[config.mk]
export PLATFORM = ihp-sg13g2
export DESIGN_NAME = cmd_arbiter_flat
export DESIGN_NICKNAME = d
export VERILOG_FILES = /design/src/rtl/cmd_arbiter_if.sv /design/src/rtl/cmd_arbiter.sv /design/src/flat_wrapper.sv
export SDC_FILE = /design/constraint.sdc
export NUM_CORES = 1
export LEC_CHECK = 0
export ABC_AREA = 1
export BUFFER_PORTS_ARGS = -buffer_cell sg13g2_buf_4
export CORE_MARGIN = 18
export CORE_UTILIZATION = 44
export CTS_CLUSTER_SIZE = 4
export DETAILED_ROUTE_END_ITERATION = 16
export HOLD_SLACK_MARGIN = 0.15
export PLACE_DENSITY = 0.64
export SYNTH_ARGS = -nofsm -noshare
export SYNTH_HDL_FRONTEND = slang
export SYNTH_SLANG_ARGS = --single-unit
[constraint.sdc]
create_clock -name clk -period 2.5 [get_ports clk]
set_input_delay 0.125 -clock clk [delete_from_list [all_inputs] [get_ports clk]]
set_output_delay 0.125 -clock clk [all_outputs]
set_load 0.01 [all_outputs]
[src/rtl/cmd_arbiter_if.sv]
// Command-source/arbiter bundle: per-channel req/done plus the watchdog limit in,
// grant, sequence number and abort status out.
interface cmd_arbiter_if #(
  parameter int N_CH      = 2,
  parameter int CSN_W     = 32,
  parameter int TIMEOUT_W = 16
);
  localparam int GW = $clog2(N_CH);

  logic [N_CH-1:0]      req;
  logic [N_CH-1:0]      done;
  logic [TIMEOUT_W-1:0] timeout_cycles;
  logic [N_CH-1:0]      run;
  logic [GW-1:0]        grant_id;
  logic                 busy;
  logic [CSN_W-1:0]     csn;
  logic                 timeout_err;
  logic [15:0]          timeout_count;

  modport master (
    output req, done, timeout_cycles,
    input  run, grant_id, busy, csn, timeout_err, timeout_count
  );

  modport slave (
    input  req, done, timeout_cycles,
    output run, grant_id, busy, csn, timeout_err, timeout_count
  );
endinterface

[src/rtl/cmd_arbiter.sv]
// Command arbiter: grants one channel until its done or a watchdog abort; req->run is 1 cycle.
// Fixed priority (ch0 highest) by default; define CMD_ARB_ROUND_ROBIN_EN for round-robin.
module cmd_arbiter #(
  parameter int N_CH      = 2,
  parameter int CSN_W     = 32,
  parameter int TIMEOUT_W = 16
) (
  input logic          clk,
  input logic          rst,
  cmd_arbiter_if.slave cmd
);
  localparam int GW = $clog2(N_CH);

  typedef enum logic [1:0] {IDLE, RUN, ABORT} state_t;

  state_t               state;
  logic [N_CH-1:0]      run_q;
  logic [GW-1:0]        gid_q;
  logic                 busy_q;
  logic [CSN_W-1:0]     csn_q;
  logic                 terr_q;
  logic [15:0]          tcnt_q;
  logic [TIMEOUT_W-1:0] wd_q;
  logic [GW-1:0]        winner;
  logic                 expire;

`ifdef CMD_ARB_ROUND_ROBIN_EN
  logic [GW-1:0] ptr_q;
  logic [GW-1:0] ptr_next;
  logic [GW-1:0] rr_idx;

  always_comb ptr_next = (int'(gid_q) == N_CH - 1) ? '0 : gid_q + 1'b1;

  // Walk from the farthest candidate back to ptr so the nearest requester wins.
  always_comb begin
    winner = '0;
    rr_idx = '0;
    for (int i = N_CH - 1; i >= 0; i--) begin
      rr_idx = GW'((int'(ptr_q) + i) % N_CH);
      if (cmd.req[rr_idx]) winner = rr_idx;
    end
  end
`else
  always_comb begin
    winner = '0;
    for (int i = N_CH - 1; i >= 0; i--) begin
      if (cmd.req[i]) winner = GW'(i);
    end
  end
`endif

  // Limit is read live so a mid-grant change applies on the very next compare.
  assign expire = (cmd.timeout_cycles != '0) &&
                  (wd_q == cmd.timeout_cycles - 1'b1);

  always_ff @(posedge clk) begin
    if (rst) begin
      state  <= IDLE;
      run_q  <= '0;
      gid_q  <= '0;
      busy_q <= 1'b0;
      csn_q  <= '0;
      terr_q <= 1'b0;
      tcnt_q <= '0;
      wd_q   <= '0;
`ifdef CMD_ARB_ROUND_ROBIN_EN
      ptr_q  <= '0;
`endif
    end else begin
      terr_q <= 1'b0;
      unique case (state)
        IDLE: begin
          wd_q <= '0;
          if (|cmd.req) begin
            state  <= RUN;
            gid_q  <= winner;
            run_q  <= N_CH'(1) << winner;
            busy_q <= 1'b1;
          end
        end
        RUN: begin
          if (wd_q != '1) wd_q <= wd_q + 1'b1;
          if (cmd.done[gid_q]) begin
            state  <= IDLE;
            run_q  <= '0;
            busy_q <= 1'b0;
            csn_q  <= csn_q + 1'b1;
`ifdef CMD_ARB_ROUND_ROBIN_EN
            ptr_q  <= ptr_next;
`endif
          end else if (expire) begin
            state  <= ABORT;
            run_q  <= '0;
            busy_q <= 1'b0;
            terr_q <= 1'b1;
            if (tcnt_q != 16'hFFFF) tcnt_q <= tcnt_q + 16'd1;
`ifdef CMD_ARB_ROUND_ROBIN_EN
            ptr_q  <= ptr_next;
`endif
          end
        end
        ABORT: begin
          state <= IDLE;
        end
        default: begin
          state <= IDLE;
        end
      endcase
    end
  end

  assign cmd.run           = run_q;
  assign cmd.grant_id      = gid_q;
  assign cmd.busy          = busy_q;
  assign cmd.csn           = csn_q;
  assign cmd.timeout_err   = terr_q;
  assign cmd.timeout_count = tcnt_q;
endmodule

[src/flat_wrapper.sv]
// flat-port wrapper written by rule: the top's interface ports become plain ports
module cmd_arbiter_flat 
#(
  parameter int N_CH      = 2,
  parameter int CSN_W     = 32,
  parameter int TIMEOUT_W = 16
)
  (clk, rst, cmd_req, cmd_done, cmd_timeout_cycles, cmd_run, cmd_grant_id, cmd_busy, cmd_csn, cmd_timeout_err, cmd_timeout_count);
  cmd_arbiter_if #(.N_CH(N_CH), .CSN_W(CSN_W), .TIMEOUT_W(TIMEOUT_W)) cmd_i ();
  input logic clk;
  input logic rst;
  input wire logic [$bits(cmd_i.req)-1:0] cmd_req;
  input wire logic [$bits(cmd_i.done)-1:0] cmd_done;
  input wire logic [$bits(cmd_i.timeout_cycles)-1:0] cmd_timeout_cycles;
  output wire logic [$bits(cmd_i.run)-1:0] cmd_run;
  output wire logic [$bits(cmd_i.grant_id)-1:0] cmd_grant_id;
  output wire logic [$bits(cmd_i.busy)-1:0] cmd_busy;
  output wire logic [$bits(cmd_i.csn)-1:0] cmd_csn;
  output wire logic [$bits(cmd_i.timeout_err)-1:0] cmd_timeout_err;
  output wire logic [$bits(cmd_i.timeout_count)-1:0] cmd_timeout_count;
  assign cmd_i.req = cmd_req;
  assign cmd_i.done = cmd_done;
  assign cmd_i.timeout_cycles = cmd_timeout_cycles;
  assign cmd_run = cmd_i.run;
  assign cmd_grant_id = cmd_i.grant_id;
  assign cmd_busy = cmd_i.busy;
  assign cmd_csn = cmd_i.csn;
  assign cmd_timeout_err = cmd_i.timeout_err;
  assign cmd_timeout_count = cmd_i.timeout_count;
  cmd_arbiter #(.N_CH(N_CH), .CSN_W(CSN_W), .TIMEOUT_W(TIMEOUT_W)) u_core (.clk(clk), .rst(rst), .cmd(cmd_i));
endmodule
[ihp-sg13g2_excerpts/config.mk]
# Excerpt of ihp-sg13g2/config.mk
# The design's config.mk overrides what is set with ?=.
export DONT_USE_CELLS += \
sg13g2_lgcp_1 \
sg13g2_sighold \
sg13g2_slgcp_1 \
sg13g2_dfrbp_2
export MIN_ROUTING_LAYER    ?= Metal2
export MAX_ROUTING_LAYER    ?= Metal5
[ihp-sg13g2_excerpts/tech.lef]
# Excerpt of ihp-sg13g2/lef/sg13g2_tech.lef
LAYER Metal2
  TYPE ROUTING ;
  DIRECTION VERTICAL ;
  PITCH 0.48 ;
  WIDTH 0.20 ;
END Metal2
LAYER Metal3
  TYPE ROUTING ;
  DIRECTION HORIZONTAL ;
  PITCH 0.42 ;
  WIDTH 0.20 ;
END Metal3
LAYER Metal4
  TYPE ROUTING ;
  DIRECTION VERTICAL ;
  PITCH 0.48 ;
  WIDTH 0.20 ;
END Metal4
LAYER Metal5
  TYPE ROUTING ;
  DIRECTION HORIZONTAL ;
  PITCH 0.42 ;
  WIDTH 0.20 ;
END Metal5
# Excerpt of ihp-sg13g2/lef/sg13g2_stdcell.lef
SITE CoreSite
  CLASS CORE ;
  SIZE 0.48 BY 3.78 ;
END CoreSite
[ihp-sg13g2_excerpts/setRC.tcl]
# Excerpt of ihp-sg13g2/setRC.tcl
# Resistance in kohm and capacitance in pF, per um of wire. Final timing uses extracted values instead.
set_layer_rc -layer Metal2 -resistance 2.53519E-03 -capacitance 1.69121E-04
set_layer_rc -layer Metal3 -resistance 1.54329E-03 -capacitance 1.82832E-04
set_layer_rc -layer Metal4 -resistance 6.31424E-04 -capacitance 1.66454E-04
set_layer_rc -layer Metal5 -resistance 6.84051E-04 -capacitance 8.57431E-05
set_wire_rc -signal -resistance 2.07259E-03 -capacitance 1.73072E-04
set_wire_rc -clock -resistance 2.48603E-03 -capacitance 1.44812E-04
[ihp-sg13g2_excerpts/cells.lib]
/* Parts of the Liberty data used for synthesis and timing (excerpt, values as in the source). It
   holds, for a selection of cell families, the type with the most instances after synthesis of the
   first run. Some cells of the worst setup path after synthesis of the first run are included.
   Delay tables are given for some arcs of that path. Everything else is left out. */
/* ihp-sg13g2/lib/sg13g2_stdcell_typ_1p20V_25C.lib */
library (sg13g2_stdcell_typ_1p20V_25C) {
  delay_model : table_lookup;
  capacitive_load_unit (1,pf);
  leakage_power_unit : "1pW";
  time_unit : "1ns";
  voltage_unit : "1V";
  nom_temperature : 25;
  nom_voltage : 1.2;
  operating_conditions (sg13g2_stdcell_typ_1p20V_25C) {
    process : 1;
    temperature : 25;
    voltage : 1.2;
  }
  lu_table_template (TIMING_DELAY_7x7ds1) {
    variable_1 : input_net_transition;
    variable_2 : total_output_net_capacitance;
  }
  cell (sg13g2_dfrbpq_1) {
    area : 48.9888;
    cell_leakage_power : 510.516;
    pin (Q) {
      direction : "output";
      function : "IQ";
      timing () {
        related_pin : "CLK";
        timing_sense : non_unate;
        timing_type : rising_edge;
        cell_rise (TIMING_DELAY_7x7ds1) {
          index_1 ("0.0186, 0.0966, 0.174, 0.3294, 0.6408, 1.263, 2.5074");
          index_2 ("0.001, 0.0234, 0.039, 0.0648, 0.108, 0.18, 0.3");
          values ( \
            "0.156312, 0.221556, 0.264872, 0.336742, 0.456284, 0.655461, 0.98727", \
            "0.193883, 0.259702, 0.303134, 0.374646, 0.494267, 0.693571, 1.02603", \
            "0.219552, 0.28525, 0.328671, 0.400172, 0.519756, 0.718981, 1.05283", \
            "0.258003, 0.323679, 0.367198, 0.438686, 0.558207, 0.75734, 1.0894", \
            "0.313349, 0.378983, 0.422406, 0.494019, 0.613563, 0.812697, 1.14462", \
            "0.389671, 0.455303, 0.498808, 0.570266, 0.689911, 0.889149, 1.22102", \
            "0.492522, 0.55849, 0.601935, 0.673454, 0.793027, 0.992345, 1.32417" \
          );
        }
      }
    }
    pin (CLK) {
      direction : "input";
      capacitance : 0.00276968;
    }
    pin (D) {
      direction : "input";
      capacitance : 0.00141962;
    }
    pin (RESET_B) {
      direction : "input";
      capacitance : 0.00508666;
    }
    ff (IQ,IQN) {
      clear : "RESET_B'";
      clocked_on : "CLK";
      next_state : "D";
    }
  }
  cell (sg13g2_inv_1) {
    area : 5.4432;
    cell_leakage_power : 63.0032;
    pin (Y) {
      direction : "output";
      function : "!(A)";
    }
    pin (A) {
      direction : "input";
      capacitance : 0.00286745;
    }
  }
  cell (sg13g2_nand2_1) {
    area : 7.2576;
    cell_leakage_power : 81.2456;
    pin (Y) {
      direction : "output";
      function : "!(A*B)";
    }
    pin (A) {
      direction : "input";
      capacitance : 0.00288593;
    }
    pin (B) {
      direction : "input";
      capacitance : 0.00297812;
    }
  }
  cell (sg13g2_nand2_2) {
    area : 10.8864;
    pin (Y) {
      direction : "output";
      function : "!(A*B)";
      timing () {
        related_pin : "B";
        timing_sense : negative_unate;
        timing_type : combinational;
        cell_rise (TIMING_DELAY_7x7ds1) {
          index_1 ("0.0186, 0.0966, 0.174, 0.3294, 0.6408, 1.263, 2.5074");
          index_2 ("0.001, 0.0468, 0.078, 0.1296, 0.216, 0.36, 0.6");
          values ( \
            "0.0246127, 0.0903247, 0.133784, 0.205462, 0.325464, 0.525477, 0.858124", \
            "0.0487727, 0.133504, 0.17829, 0.250165, 0.370137, 0.570481, 0.902809", \
            "0.0611994, 0.168046, 0.21761, 0.292105, 0.412426, 0.612261, 0.945095", \
            "0.0776601, 0.22231, 0.28416, 0.370306, 0.49817, 0.700453, 1.03333", \
            "0.0970966, 0.301209, 0.384331, 0.496352, 0.649772, 0.871069, 1.21215", \
            "0.117837, 0.402762, 0.52099, 0.672913, 0.87744, 1.15228, 1.53852", \
            "0.135257, 0.528177, 0.697817, 0.918504, 1.20165, 1.57283, 2.06489" \
          );
        }
      }
    }
    pin (A) {
      direction : "input";
      capacitance : 0.00559162;
    }
    pin (B) {
      direction : "input";
      capacitance : 0.00571313;
    }
  }
  cell (sg13g2_nor2b_1) {
    area : 9.072;
    pin (Y) {
      direction : "output";
      function : "!(A+!B_N)";
      timing () {
        related_pin : "A";
        timing_sense : negative_unate;
        timing_type : combinational;
        cell_rise (TIMING_DELAY_7x7ds1) {
          index_1 ("0.0186, 0.0966, 0.174, 0.3294, 0.6408, 1.263, 2.5074");
          index_2 ("0.001, 0.0234, 0.039, 0.0648, 0.108, 0.18, 0.3");
          values ( \
            "0.035322, 0.168088, 0.258256, 0.406608, 0.655046, 1.06863, 1.75833", \
            "0.0582541, 0.20336, 0.293643, 0.442558, 0.691437, 1.1055, 1.79641", \
            "0.0706163, 0.236802, 0.328509, 0.477004, 0.725775, 1.13966, 1.83025", \
            "0.0874777, 0.29499, 0.396034, 0.549591, 0.798989, 1.21307, 1.90281", \
            "0.110197, 0.382883, 0.507566, 0.682776, 0.945476, 1.363, 2.05223", \
            "0.139934, 0.503086, 0.664438, 0.88547, 1.19399, 1.64713, 2.34657", \
            "0.178388, 0.659803, 0.878622, 1.17002, 1.56731, 2.11396, 2.89765" \
          );
        }
      }
    }
    pin (A) {
      direction : "input";
      capacitance : 0.00292348;
    }
    pin (B_N) {
      direction : "input";
      capacitance : 0.00226593;
    }
  }
}
; ---- Word-level counts from Yosys, hierarchy flattened
; Index checks and enable logic that the tools add are counted.
[totals]
register_bits = 71
inputBits = 22
out_inout_bits = 53
word_cells = 54
[classes]
addsub = 4
order_cmp = 1
n_eq_ne = 7
shifts = 1
mux = 19
n_bitwise = 2
reduce_logical = 12
[op_table]
columns = operator, count
row1 = $add 16x1->16 const B, 2
row2 = $add 32x1->32 const B, 1
row3 = $ne 16x16->1 const B, 2
row4 = $pmux 16 s2, 1
row5 = $eq 16x16->1, 1
row6 = $mux 16, 1
row7 = $reduce_bool 16->1, 1
row8 = $sub 16x1->16 const B, 1
row9 = $mux 2, 6
row10 = $mux 1, 8
row11 = $pmux 2 s2, 2
row12 = $reduce_and 2->1, 4
row13 = $ne 2x1->1 const B, 2
row14 = $reduce_and 4->1, 1
row15 = $ne 3x1->1 const B, 1
row16 = $reduce_and 3->1, 1
row17 = $reduce_or 3->1, 1
row18 = $eq 2x1->1 const B, 1
row19 = $logic_not 2->1, 1
row20 = $lt 1x2->1 const B, 1
row21 = $not 1->1, 2
row22 = $pmux 1 s2, 1
row23 = $reduce_bool 2->1, 1
row24 = $reduce_or 2->1, 1
row25 = other kinds (2), 2

; ---- Longest topological paths before layout
; Gate-level depths: netlist of the first run.
[logic_depth]
depth_word = 6
mapped_depth = 22
mapped_depth_nobuf = 22

; ---- Worst setup path before layout of the first run
; No wires, ideal clock.
[synth_path]
kind = flip-flop to flip-flop
startpoint = reg u_core.tcnt_q[0] (netlist: u_core.cmd.timeout_count[0])
endpoint = reg u_core.tcnt_q[11] (netlist: u_core.cmd.timeout_count[11])
arrival_time_ps = 1838
required_time_ps = 2379
path_slack_ps = 541
stages_incl_launch_ff = 20
path_cell_list = dfrbpq_1 > nand2_1 > nor2b_1 > nand2_2 > nor2b_2 > nand2_1 > nor2b_1 > nand2_1 > nor2b_2 > nand2_1 > nor2b_1 > nand2_1 > nor2b_2 > nand2_1 > nor2b_1 > a21oi_1 > nand2_2 > buf_8 > nand2_1 > a21oi_2
[synth_between]
elab_chain_cells = 2
word_cells_on_any_way = 3
[synth_lines]
columns = item, line_no
row1 = from (decl), cmd_arbiter.sv:22  ; logic [15:0] tcnt_q;
row2 = from (signal assigned), cmd_arbiter.sv:96  ; if (tcnt_q != 16'hFFFF) tcnt_q <= tcnt_q + 16'd1;
row3 = "parallel branches: the longest is 2 deep, another holds $add 16x1->16", n/a
; Parallel ways; which one is timed is not known.
; A chain may end at the register's enable or synchronous reset.

; ---- Final worst setup path of the first run
[layout_path]
startpoint = reg u_core.tcnt_q[0] (netlist: u_core.cmd.timeout_count[0])
endpoint = reg u_core.tcnt_q[13] (netlist: u_core.cmd.timeout_count[13])
; Same word-level chain as after synthesis.

; ---- The excerpt's cells in the synthesized netlist of the first run
[synth_cells_by_type]
columns = cell, count, area_um2
row1 = nand2_1, 83, 602.4
row2 = dfrbpq_1, 71, 3478.2
row3 = inv_1, 65, 353.8
row4 = nand2_2, 22, 239.5
row5 = nor2b_1, 11, 99.8
row6 = other types (27), 260, 2621.6
row7 = total, 512, 7395.3

; ---- Cell delays on the worst setup path before layout of the first run
; No wires, ideal clock.
[synth_launch]
kind = flip-flop to flip-flop
launch_clock_arrival_ns = 0.0000
[synth_arcs]
columns = cell, pins, edges, input_transition_ns, output_load_pF, cell_delay_ns
row1 = dfrbpq_1, CLK to Q, rise to rise, 0.0000, 0.0221, 0.2086
row2 = nand2_1, A to Y, rise to fall, 0.0980, 0.0079, 0.0881
row3 = nor2b_1, A to Y, fall to rise, 0.0692, 0.0109, 0.1124
row4 = nand2_2, A to Y, rise to fall, 0.1139, 0.0106, 0.0778
row5 = nor2b_2, A to Y, fall to rise, 0.0593, 0.0091, 0.0670
row6 = nand2_1, A to Y, rise to fall, 0.0622, 0.0079, 0.0751
row7 = nor2b_1, A to Y, fall to rise, 0.0634, 0.0081, 0.0931
row8 = nand2_1, A to Y, rise to fall, 0.0920, 0.0114, 0.1032
row9 = nor2b_2, A to Y, fall to rise, 0.0855, 0.0081, 0.0716
row10 = nand2_1, A to Y, rise to fall, 0.0631, 0.0079, 0.0754
row11 = nor2b_1, A to Y, fall to rise, 0.0639, 0.0081, 0.0933
row12 = nand2_1, A to Y, rise to fall, 0.0920, 0.0106, 0.0993
row13 = nor2b_2, A to Y, fall to rise, 0.0816, 0.0081, 0.0705
row14 = nand2_1, A to Y, rise to fall, 0.0624, 0.0079, 0.0752
row15 = nor2b_1, A to Y, fall to rise, 0.0639, 0.0082, 0.0936
row16 = a21oi_1, A1 to Y, rise to fall, 0.0925, 0.0055, 0.0885
row17 = nand2_2, B to Y, fall to rise, 0.0637, 0.0468, 0.1153
row18 = buf_8, A to X, rise to rise, 0.1120, 0.0294, 0.1099
row19 = nand2_1, A to Y, rise to fall, 0.0322, 0.0060, 0.0558
row20 = a21oi_2, A2 to Y, fall to rise, 0.0540, 0.0014, 0.0647
[synth_capture]
arrival_time_ns = 1.8384
required_time_ns = 2.3794
path_slack_ns = 0.5409

==> flow_metrics.env, run 1 <==
export IMPL_n_antenna_cell=0
export IMPL_setup_violations=0
export IMPL_cp_max_fo=6
export IMPL_ant_nets=0
export IMPL_drive_gt1_share_pct=21.1
export IMPL_rsz0062_at_grt="no"
export IMPL_htree_num_levels=4
export IMPL_drc=0
export IMPL_drt_total_wl_mm=12.8
export IMPL_holdCritPathClass="primary input to register"
export IMPL_fillers=937
export IMPL_layout_commonest_cell="nand2_1"
export IMPL_syn_avg_cell_area_um2=14.4
export IMPL_synth_seq_cells=71
export IMPL_io_pins=75
export IMPL_grt_max_degree=17
export IMPL_cts_clk_slew_worst_paths_ns=0.03
export IMPL_syn_to_final_growth_pct=27.9
export IMPL_status="complete, but fails checks"
export IMPL_critical_path_class="register to register"
export IMPL_fin_nets=706
export IMPL_routed_wl_metal3_mm=5.33
export IMPL_grt_pass1_wl_mm=21.6
export IMPL_drv_fanout=1
export IMPL_die_area_um2=27400
export IMPL_cts_buffers_inserted=17
export IMPL_cp_required_ns=2.70
export IMPL_drv_slew=0
export IMPL_cp_end_kind="register"
export IMPL_synth_top_flop_cell="dfrbpq_1"
export IMPL_ys_types=32
export IMPL_die_h_um=166
export IMPL_core_area_um2=16600
export IMPL_max_freq_mhz=447
export IMPL_grt_ovfl_total=0
export IMPL_start_util_pct=44.6
export IMPL_cts_path_max_buffers=2
export IMPL_tightest_slew_ns=0.261
export IMPL_dp_hpwl_mm=10.4
export IMPL_min_period_ns=2.24
export IMPL_cts_setup_buffers=0
export IMPL_routed_top_layer="Metal4"
export IMPL_ys_warn_count=1
export IMPL_arrival_ns=2.44
export IMPL_final_cell_mix="nand2_1 (82), buf_4 (75), inv_1 (74)"
export IMPL_wl_metal2_mm=7.33
export IMPL_power_leakage_nw=495
export IMPL_drt_iter0_drc=110
export IMPL_cts_tree="built"
export IMPL_tns_ns=0
export IMPL_relSlewSlack_pct=89.6
export IMPL_seq_area_frac_synth_pct=47.0
export IMPL_die_width_um=166
export IMPL_r2r_slack_ns=0.26
export IMPL_maxCapViolCount=0
export IMPL_gp_congestion=0.493
export IMPL_dr_wl_metal4_um=167
export IMPL_violations="max-fanout violations"
export IMPL_post_drt_wl_per_cell_um=18.6
export IMPL_viasPerCell=4.99
export IMPL_clock_skew_ns=0.00409
export IMPL_port_buffers=74
export IMPL_grt_pass1_vias=3588
export IMPL_dr_pass1_iters=4
export IMPL_vdd_drop_max_v=0.00290
export IMPL_num_rows=34
export IMPL_antenna_found_initial=0
export IMPL_timing_final_hold_violations=0
export IMPL_clock_sinks=71
export IMPL_root_buffer="buf_4"
export IMPL_power_density_nw_per_um2=261
export IMPL_timing_final_crit_share_pct=89.4
export IMPL_insertion_delay_ns=0.33
export IMPL_synth_area_um2=7400
export IMPL_grt_usage_pct=6.67
export IMPL_vias=3448
export IMPL_fin_util_pct=57.0
export IMPL_taps=0
export IMPL_synthCells=512
export IMPL_start_kind="register"
flip-flops by register name (all words and copies together) (netlist names):
| register | cells |
|---|---|
| u_core.cmd.busy | 1 |
| u_core.cmd.csn | 32 |
| u_core.cmd.grant_id | 1 |
| u_core.cmd.run | 2 |
| u_core.cmd.timeout_count | 16 |
| u_core.cmd.timeout_err | 1 |
| u_core.state | 2 |
| u_core.wd_q | 16 |
cell type report:
cell class	count	area, um2	share of cell area (%)
clock buffer	17	392	4.14
clock inverter	9	49.0	0.518
inverter	67	379	4.01
multi-input combinational	363	3390	35.9
sequential	71	3480	36.8
tie	71	515	5.45
timing repair buffer	93	1250	13.2
cell usage after synthesis, types with 2 or more instances:
library cell | number | share of area, %
and3_1 | 4 | 0.69
nor4_1 | 5 | 0.74
nor3_2 | 2 | 0.44
buf_8 | 2 | 0.64
nand4_1 | 9 | 1.3
and2_1 | 3 | 0.37
buf_2 | 2 | 0.25
o21ai_1 | 13 | 1.6
buf_1 | 5 | 0.49
nand2b_1 | 4 | 0.49
nand3_1 | 16 | 2.0
nand2_2 | 22 | 3.2
inv_1 | 65 | 4.8
dfrbpq_1 | 71 | 47
xor2_1 | 6 | 1.2
nor3_1 | 42 | 5.2
nor2b_2 | 9 | 1.5
a21oi_2 | 11 | 2.2
a21oi_1 | 30 | 3.7
xnor2_1 | 20 | 3.9
nor2_1 | 61 | 6.0
nor2_2 | 4 | 0.59
a22oi_1 | 5 | 0.73
nor2b_1 | 11 | 1.3
nand2_1 | 83 | 8.1
final timing paths:
kind,cells after the start,to,startpoint
setup / recovery,19,u_core.cmd.timeout_count[13],u_core.cmd.timeout_count[0]
hold reg to reg,2,u_core.wd_q[5],u_core.wd_q[5]
hold / removal,7,u_core.cmd.timeout_err,cmd_timeout_cycles[14]
setup reg to reg,19,u_core.cmd.timeout_count[13],u_core.cmd.timeout_count[0]
power by group:
part	internal, mW	switching [mW]
sequential	1.55	0.00426
combinational	0.0466	0.0656
clock	0.492	0.313
repair_timing:
| item | in CTS | in global routing |
|---|---|---|
| hold buffers | 4 | 0 |
| endpoints found under the setup margin | 0 | 18 |
| endpoints found under the hold margin | 19 | 0 |
| gates resized for setup | 0 | 3 |
per-stage QoR:
stage	total power [mW]	hold WS, ns	worst slack (ns)	cells	area (um2)
after global routing	2.55	0.193	0.00655	691	9460
after floorplan	1.63	0.279	0.541	582	7900
final	2.47	0.178	0.264	691	9460
after CTS	2.49	0.172	0.215	691	9450
after detailed placement	1.67	0.292	0.228	661	8940
after global placement	1.67	0.290	0.259	661	8940
critical path, cell delays in order, from the launching register on:
cell	delay, ns
dfrbpq_1	0.23
nand2_1	0.09
nor2b_1	0.12
nand2_2	0.09
nor2b_2	0.08
nand2_1	0.09
nor2b_1	0.12
nand2_2	0.09
nor2b_2	0.07
nand2_1	0.08
nor2b_1	0.11
nand2_1	0.12
nor2b_2	0.09
nand2_1	0.09
nor2b_1	0.12
a21oi_1	0.10
nand2_2	0.10
buf_1	0.15
nand2_1	0.09
a21oi_2	0.07
routing by layer:
| layer | vias to the layer above | GRT usage, % |
|---|---|---|
| Metal1 | 1982 | - |
| Metal2 | 1437 | 17.7 |
| Metal3 | 29 | 9.98 |
| Metal4 | 0 | 0 |
| Metal5 | - | 0 |
kinds of logic (layout without fill, tap and decap cells):
| family | Yosys count | count (layout) | share of synthesized area, % |
|---|---|---|---|
| buffers and inverters | 77 | 186 | 7.12 |
| and+or+nand+nor | 278 | 278 | 32.5 |
| AOI/OAI and AO/OA | 59 | 59 | 8.17 |
| other | 1 | 71 | 0.0981 |
| DFF | 71 | 71 | 47.0 |
| xor gates and xnor gates | 26 | 26 | 5.10 |
No activity file was read; power rests on OpenSTA's default activity.
==> inputs of run 2 (changes only) <==
--- a/config.mk
+++ b/config.mk
@@ -7,7 +7,7 @@
 export LEC_CHECK = 0
 export ABC_AREA = 1
 export BUFFER_PORTS_ARGS = -buffer_cell sg13g2_buf_4
-export CORE_MARGIN = 18
+export CORE_MARGIN = 17
 export CORE_UTILIZATION = 44
 export CTS_CLUSTER_SIZE = 4
 export DETAILED_ROUTE_END_ITERATION = 16
==> run 2 against run 1 <==
The flow still finishes with violations (max-fanout violations); register-to-register slack gained 0.04 ns; worst setup slack better by 0.040 ns; flip-flop and latch count unchanged; die area decreased by 2.4%; worst hold slack worse by 0.0077 ns; via count rose by 1.0%; non-clock buffer count rose by 1; highest routed layer is now Metal5; utilization grew 1.8 points; count of clock-buffer cells in the layout did not move.
==> flow_metrics.env, run 2 (same netlist as run 1, synthesis figures left out) <==
export IMPL_status="complete, but fails checks"
export IMPL_violations="max-fanout violations"
export IMPL_n_antenna_cell=0
export IMPL_viasPerCell=5.03
export IMPL_power_density_nw_per_um2=261
export IMPL_root_buffer="buf_4"
export IMPL_clock_skew_ns=0.00651
export IMPL_vdd_drop_max_v=0.00700
export IMPL_start_util_pct=45.9
export IMPL_seq_area_um2=3480
export IMPL_htree_num_levels=4
export IMPL_setup_ws_ns=0.305
export IMPL_taps=0
export IMPL_grt_ovfl_total=0
export IMPL_drv_fanout=1
export IMPL_r2r_end="u_core.cmd.timeout_count[5]"
export IMPL_dp_hpwl_mm=10.5
export IMPL_clock_sinks=71
export IMPL_whs_path_depth=5
export IMPL_ant_nets=0
export IMPL_min_period_ns=2.20
export IMPL_cts_buffers_inserted=17
export IMPL_timing_final_hold_violations=0
export IMPL_whs_endpoint="u_core.cmd.csn[0]"
export IMPL_p_switching_mw=0.385
export IMPL_grt_pass1_vias=3592
export IMPL_die_h_um=164
export IMPL_rsz0062_at_grt="no"
export IMPL_slowest_delay_ns=0.23
export IMPL_io_pins=75
export IMPL_cts_clk_slew_worst_paths_ns=0.03
export IMPL_largest_reg_flops=32
export IMPL_cp_max_fo=8
export IMPL_gp_congestion=0.493
export IMPL_vias=3483
export IMPL_port_buffers=74
export IMPL_intPower_mw=2.09
export IMPL_power_frac_clock_pct=32.7
export IMPL_insertion_delay_ns=0.33
export IMPL_post_drt_wl_per_cell_um=18.5
export IMPL_drt_total_wl_mm=12.8
export IMPL_multi_input_comb_area_um2=3390
export IMPL_drv_slew=0
export IMPL_p_seq_share_pct=62.8
export IMPL_drc=0
export IMPL_start_kind="register"
export IMPL_cts_tree="built"
export IMPL_timing_final_crit_share_pct=87.8
export IMPL_relSlewSlack_pct=89.6
export IMPL_grt_pass1_wl_mm=20.9
export IMPL_cp_required_ns=2.71
export IMPL_drive_gt1_share_pct=21.1
export IMPL_antenna_found_initial=0
export IMPL_cp_end_kind="register"
export IMPL_fillers=931
export IMPL_grt_max_degree=17
export IMPL_syn_to_final_growth_pct=27.9
export IMPL_drt_iter0_drc=133
export IMPL_crit_slowest_cell="dfrbpq_1"
export IMPL_setup_violations=0
export IMPL_dr_pass1_iters=4
export IMPL_die_width_um=164
export IMPL_critical_path_class="register to register"
export IMPL_r2r_start="u_core.cmd.timeout_count[0]"
export IMPL_p_sw_share_pct=15.6
export IMPL_max_freq_mhz=456
export IMPL_core_area_um2=16100
export IMPL_dp_slack_ns=0.232
export IMPL_cp_common_cell="nand2_1"
export IMPL_num_rows=33
export IMPL_arrival_ns=2.40
export IMPL_tns_ns=0
export IMPL_die_area_um2=26800
export IMPL_power_leakage_nw=458
export IMPL_combinationalPowerShare_pct=4.5
export IMPL_tightest_slew_ns=0.261
export IMPL_holdCritPathClass="primary input to register"
export IMPL_cts_path_max_buffers=2
export IMPL_min_from="cmd_done[0]"
export IMPL_maxCapViolCount=0
export IMPL_layout_commonest_cell="nand2_1"
export IMPL_fin_nets=707
export IMPL_grt_usage_pct=6.74
export IMPL_reg2reg_depth=21
export IMPL_r2r_slack_ns=0.30
export IMPL_cp_cell_sequence="nand2_1 > nor2b_1 > nand2_2 > nor2b_2 > nand2_1 > nor2b_1 > nand2_2 > nor2b_2 > nand2_1 > nor2b_1 > nand2_1 > nor2b_2 > nand2_1 > nor2b_1 > a21oi_1 > nand2_2 > inv_8 > buf_2 > nand3_1 > nand2_1 > nor2_1"
export IMPL_final_cell_mix="nand2_1 (82), buf_4 (75), inv_1 (74)"
## run 2: changes by cell type in the layout (fill, tap and decap cells not counted), sizes merged
cell	previous run	this run
buf	106	107
## run 2: how the worst max path moves through the flow
stage / slack (ns) / endpoint / from / cells after the start
CTS: 0.21 / u_core.cmd.timeout_count[6] / u_core.cmd.timeout_count[0] / 19
floorplan: 0.54 / u_core.cmd.timeout_count[11] / u_core.cmd.timeout_count[0] / 19
finish: 0.30 / u_core.cmd.timeout_count[5] / u_core.cmd.timeout_count[0] / 21
global placement: 0.27 / u_core.cmd.timeout_count[6] / u_core.cmd.timeout_count[0] / 19
global route: 0.02 / u_core.wd_q[6] / u_core.wd_q[1] / 19
detailed placement: 0.23 / u_core.cmd.timeout_count[6] / u_core.cmd.timeout_count[0] / 19
## run 2: what timing repair did
action / 4_1_cts / 5_1_grt
endpoints found under the hold margin: 28 / 0
hold buffers: 4 / 0
endpoints found under the setup margin: 0 / 11
resized for setup: 0 / 3
setup buffers: 0 / 0
## run 2: final cells by class
class / instances / share of cell area, %
Clock inverter: 9 / 0.518
Multi-Input combinational cell: 363 / 35.8
Timing Repair Buffer: 94 / 13.3
Inverter: 67 / 4.01
Clock buffer: 17 / 4.14
Tie cell: 71 / 5.45
Sequential cell: 71 / 36.8
## run 2: worst max-delay path: cells and delay by family (launching register included)
family	cells	cell delay [ns]
simple gates	18	1.55
flops	1	0.23
buf+inv	2	0.16
compound gates	1	0.10
## run 2: power by group through the flow
stage	clock [mW]	combinational, mW	sequential [mW]
global placement	0	0.106	1.57
floorplan	0	0.0628	1.57
CTS	0.836	0.111	1.55
detailed placement	0	0.107	1.57
finish	0.808	0.112	1.55
global route	0.886	0.125	1.55
## run 2: through the flow
stage	utilization, %	hold WS [ns]	area (um2)	total power, mW	std cells
2_1_floorplan	-	0.279	7900	1.63	582
3_3_place_gp	55.6	0.292	8950	1.67	662
3_5_place_dp	55.6	0.299	8950	1.67	662
4_1_cts	58.7	0.163	9450	2.50	692
5_1_grt	58.7	0.173	9460	2.56	692
6_report	58.7	0.170	9460	2.47	692
## run 2: layer usage
metal | vias up | track usage, % | wire, um
Metal5 | - | 0 | 4
Metal4 | 2 | 0 | 154
Metal3 | 38 | 10.8 | 5520
Metal2 | 1464 | 16.8 | 7100
Metal1 | 1979 | - | -
==> inputs of run 3 (changes only) <==
--- a/config.mk
+++ b/config.mk
@@ -8,11 +8,11 @@
 export ABC_AREA = 1
 export BUFFER_PORTS_ARGS = -buffer_cell sg13g2_buf_4
 export CORE_MARGIN = 17
-export CORE_UTILIZATION = 44
+export CORE_UTILIZATION = 57
 export CTS_CLUSTER_SIZE = 4
 export DETAILED_ROUTE_END_ITERATION = 16
 export HOLD_SLACK_MARGIN = 0.15
-export PLACE_DENSITY = 0.64
+export PLACE_DENSITY = 0.8
 export SYNTH_ARGS = -nofsm -noshare
 export SYNTH_HDL_FRONTEND = slang
 export SYNTH_SLANG_ARGS = --single-unit
==> run 3 against run 2 <==
The run still ends with max-fanout violations unresolved; largest power group unchanged; first-iteration DRC count is 29% higher; power hardly changed; via count is 4.8% higher; critical path depth stayed put; critical path type unchanged; fmax is 2.7% lower.
==> flow_metrics.env, run 3 (same netlist as run 1, synthesis figures left out) <==
export IMPL_status="complete, but fails checks"
export IMPL_violations="max-fanout violations"
export IMPL_final_cell_area_um2=9490
export IMPL_drt_total_wl_mm=13.2
export IMPL_timing_final_hold_violations=0
export IMPL_grt_pass1_wl_mm=21.7
export IMPL_timing_final_crit_share_pct=90.3
export IMPL_die_width_um=148
export IMPL_whs_endpoint="u_core.cmd.timeout_err"
export IMPL_num_rows=29
export IMPL_start_kind="register"
export IMPL_r2r_end="u_core.cmd.timeout_count[1]"
export IMPL_relSlewSlack_pct=88.5
export IMPL_grt_pass1_vias=3659
export IMPL_vias=3651
export IMPL_reg2reg_depth=21
export IMPL_post_drt_wl_per_cell_um=18.9
export IMPL_hold_ws_ns=0.183
export IMPL_antenna_found_initial=0
export IMPL_drv_slew=0
export IMPL_core_area_um2=12400
export IMPL_cts_clk_slew_worst_paths_ns=0.03
export IMPL_min_period_ns=2.26
export IMPL_grt_ovfl_total=0
export IMPL_io_pins=75
export IMPL_root_buffer="buf_4"
export IMPL_arrival_ns=2.47
export IMPL_taps=0
export IMPL_fin_util_pct=76.4
export IMPL_largest_reg_flops=32
export IMPL_grt_max_degree=17
export IMPL_cp_max_fo=8
export IMPL_fin_nets=711
export IMPL_dr_wl_metal4_um=312
export IMPL_tightest_slew_ns=0.289
export IMPL_ant_nets=0
export IMPL_dp_hpwl_mm=10.6
export IMPL_detailed_place_area_um2=8940
export IMPL_r2r_slack_ns=0.24
export IMPL_power_leakage_nw=243
export IMPL_die_area_um2=21900
export IMPL_clock_skew_ns=0.00704
export IMPL_syn_to_final_growth_pct=28.3
export IMPL_cp_end_kind="register"
export IMPL_n_antenna_cell=0
export IMPL_holdCritPathClass="primary input to register"
export IMPL_drv_fanout=1
export IMPL_cp_required_ns=2.71
export IMPL_power_density_nw_per_um2=260
export IMPL_die_h_um=148
export IMPL_final_cell_mix="nand2_1 (83), buf_4 (75), inv_1 (74)"
export IMPL_cts_tree="built"
export IMPL_fillers=558
export IMPL_cts_buffers_inserted=17
export IMPL_clock_sinks=71
export IMPL_insertion_delay_ns=0.34
export IMPL_maxCapViolCount=0
export IMPL_htree_num_levels=4
export IMPL_port_buffers=74
export IMPL_drt_iter0_drc=171
export IMPL_vdd_drop_max_v=0.00793
export IMPL_dr_pass1_iters=4
export IMPL_wl_metal2_mm=7.70
export IMPL_gp_congestion=0.519
export IMPL_min_from="cmd_timeout_cycles[15]"
export IMPL_grt_usage_pct=8.60
export IMPL_start_util_pct=59.6
export IMPL_max_freq_mhz=443
export IMPL_viasPerCell=5.25
export IMPL_cts_path_max_buffers=2
export IMPL_setup_violations=0
export IMPL_whs_path_depth=6
export IMPL_drive_gt1_share_pct=21.0
export IMPL_routed_wl_metal3_mm=5.16
export IMPL_layout_commonest_cell="nand2_1"
export IMPL_r2r_start="u_core.cmd.timeout_count[0]"
export IMPL_drc=0
export IMPL_critical_path_class="register to register"
run 3: cell types whose count changed in the layout (fill, tap and decap cells not counted), sizes merged:
cell	delta
buf	+4
run 3: repair_timing:
action                                 4_1_cts  5_1_grt
hold buffers                                 4        0
setup buffers                                0        5
gates resized for setup                      0        3
endpoints found under the hold margin       16        0
setup endpoints to repair                    0       17
run 3: worst max-delay path by stage:
stage	from	end	slack (ns)	cells past startpoint
global route	u_core.state[0]	u_core.cmd.csn[29]	-0.02	20
CTS	u_core.cmd.timeout_count[0]	u_core.cmd.timeout_count[6]	0.19	19
global placement	u_core.cmd.timeout_count[0]	u_core.cmd.timeout_count[7]	0.30	19
detailed placement	u_core.cmd.timeout_count[0]	u_core.cmd.timeout_count[6]	0.21	19
floorplan	u_core.cmd.timeout_count[0]	u_core.cmd.timeout_count[11]	0.54	19
finish	u_core.cmd.timeout_count[0]	u_core.cmd.timeout_count[1]	0.24	21
run 3: final cells by class:
type	instances	area [um2]	area share, %
clock inverter	9	49.0	0.516
tie	71	515	5.43
clock buffer	17	392	4.13
inverter	67	379	4.00
sequential	71	3480	36.6
timing repair buffer	98	1290	13.6
multi-input combinational	363	3390	35.7
run 3: routing by layer:
layer / track usage (%) / up-vias / share of wire (%)
Metal1: - / 1991 / -
Metal2: 23.2 / 1585 / 58
Metal3: 12.4 / 71 / 39
Metal4: 0.0211 / 4 / 2.4
Metal5: 0 / - / 0.099
run 3: critical path, stage by stage, from the launching register on:
cell	delay (ns)
dfrbpq_1	0.22
nand2_1	0.11
nor2b_2	0.09
nand2_2	0.07
nor2b_2	0.08
nand2_1	0.09
nor2b_1	0.11
nand2_1	0.12
nor2b_2	0.08
nand2_1	0.11
nor2b_1	0.12
nand2_1	0.11
nor2b_2	0.08
nand2_1	0.09
nor2b_1	0.11
a21oi_1	0.10
nand2_2	0.09
inv_8	0.05
buf_2	0.12
nand3_1	0.05
nand2_1	0.05
nor2_1	0.06
run 3: power breakdown:
| group | internal [mW] | total, mW | switching [mW] |
|---|---|---|---|
| combinational | 0.0486 | 0.116 | 0.0670 |
| clock | 0.493 | 0.805 | 0.313 |
| sequential | 1.55 | 1.55 | 0.00463 |
run 3: stage by stage:
stage	std cells	TNS [ns]	total power [mW]	worst slack (ns)
6_report	696	0	2.47	0.244
5_1_grt	696	-0.0180	2.56	-0.0180
4_1_cts	691	0	2.48	0.186
3_5_place_dp	661	0	1.67	0.205
3_3_place_gp	661	0	1.67	0.299
2_1_floorplan	582	0	1.63	0.541
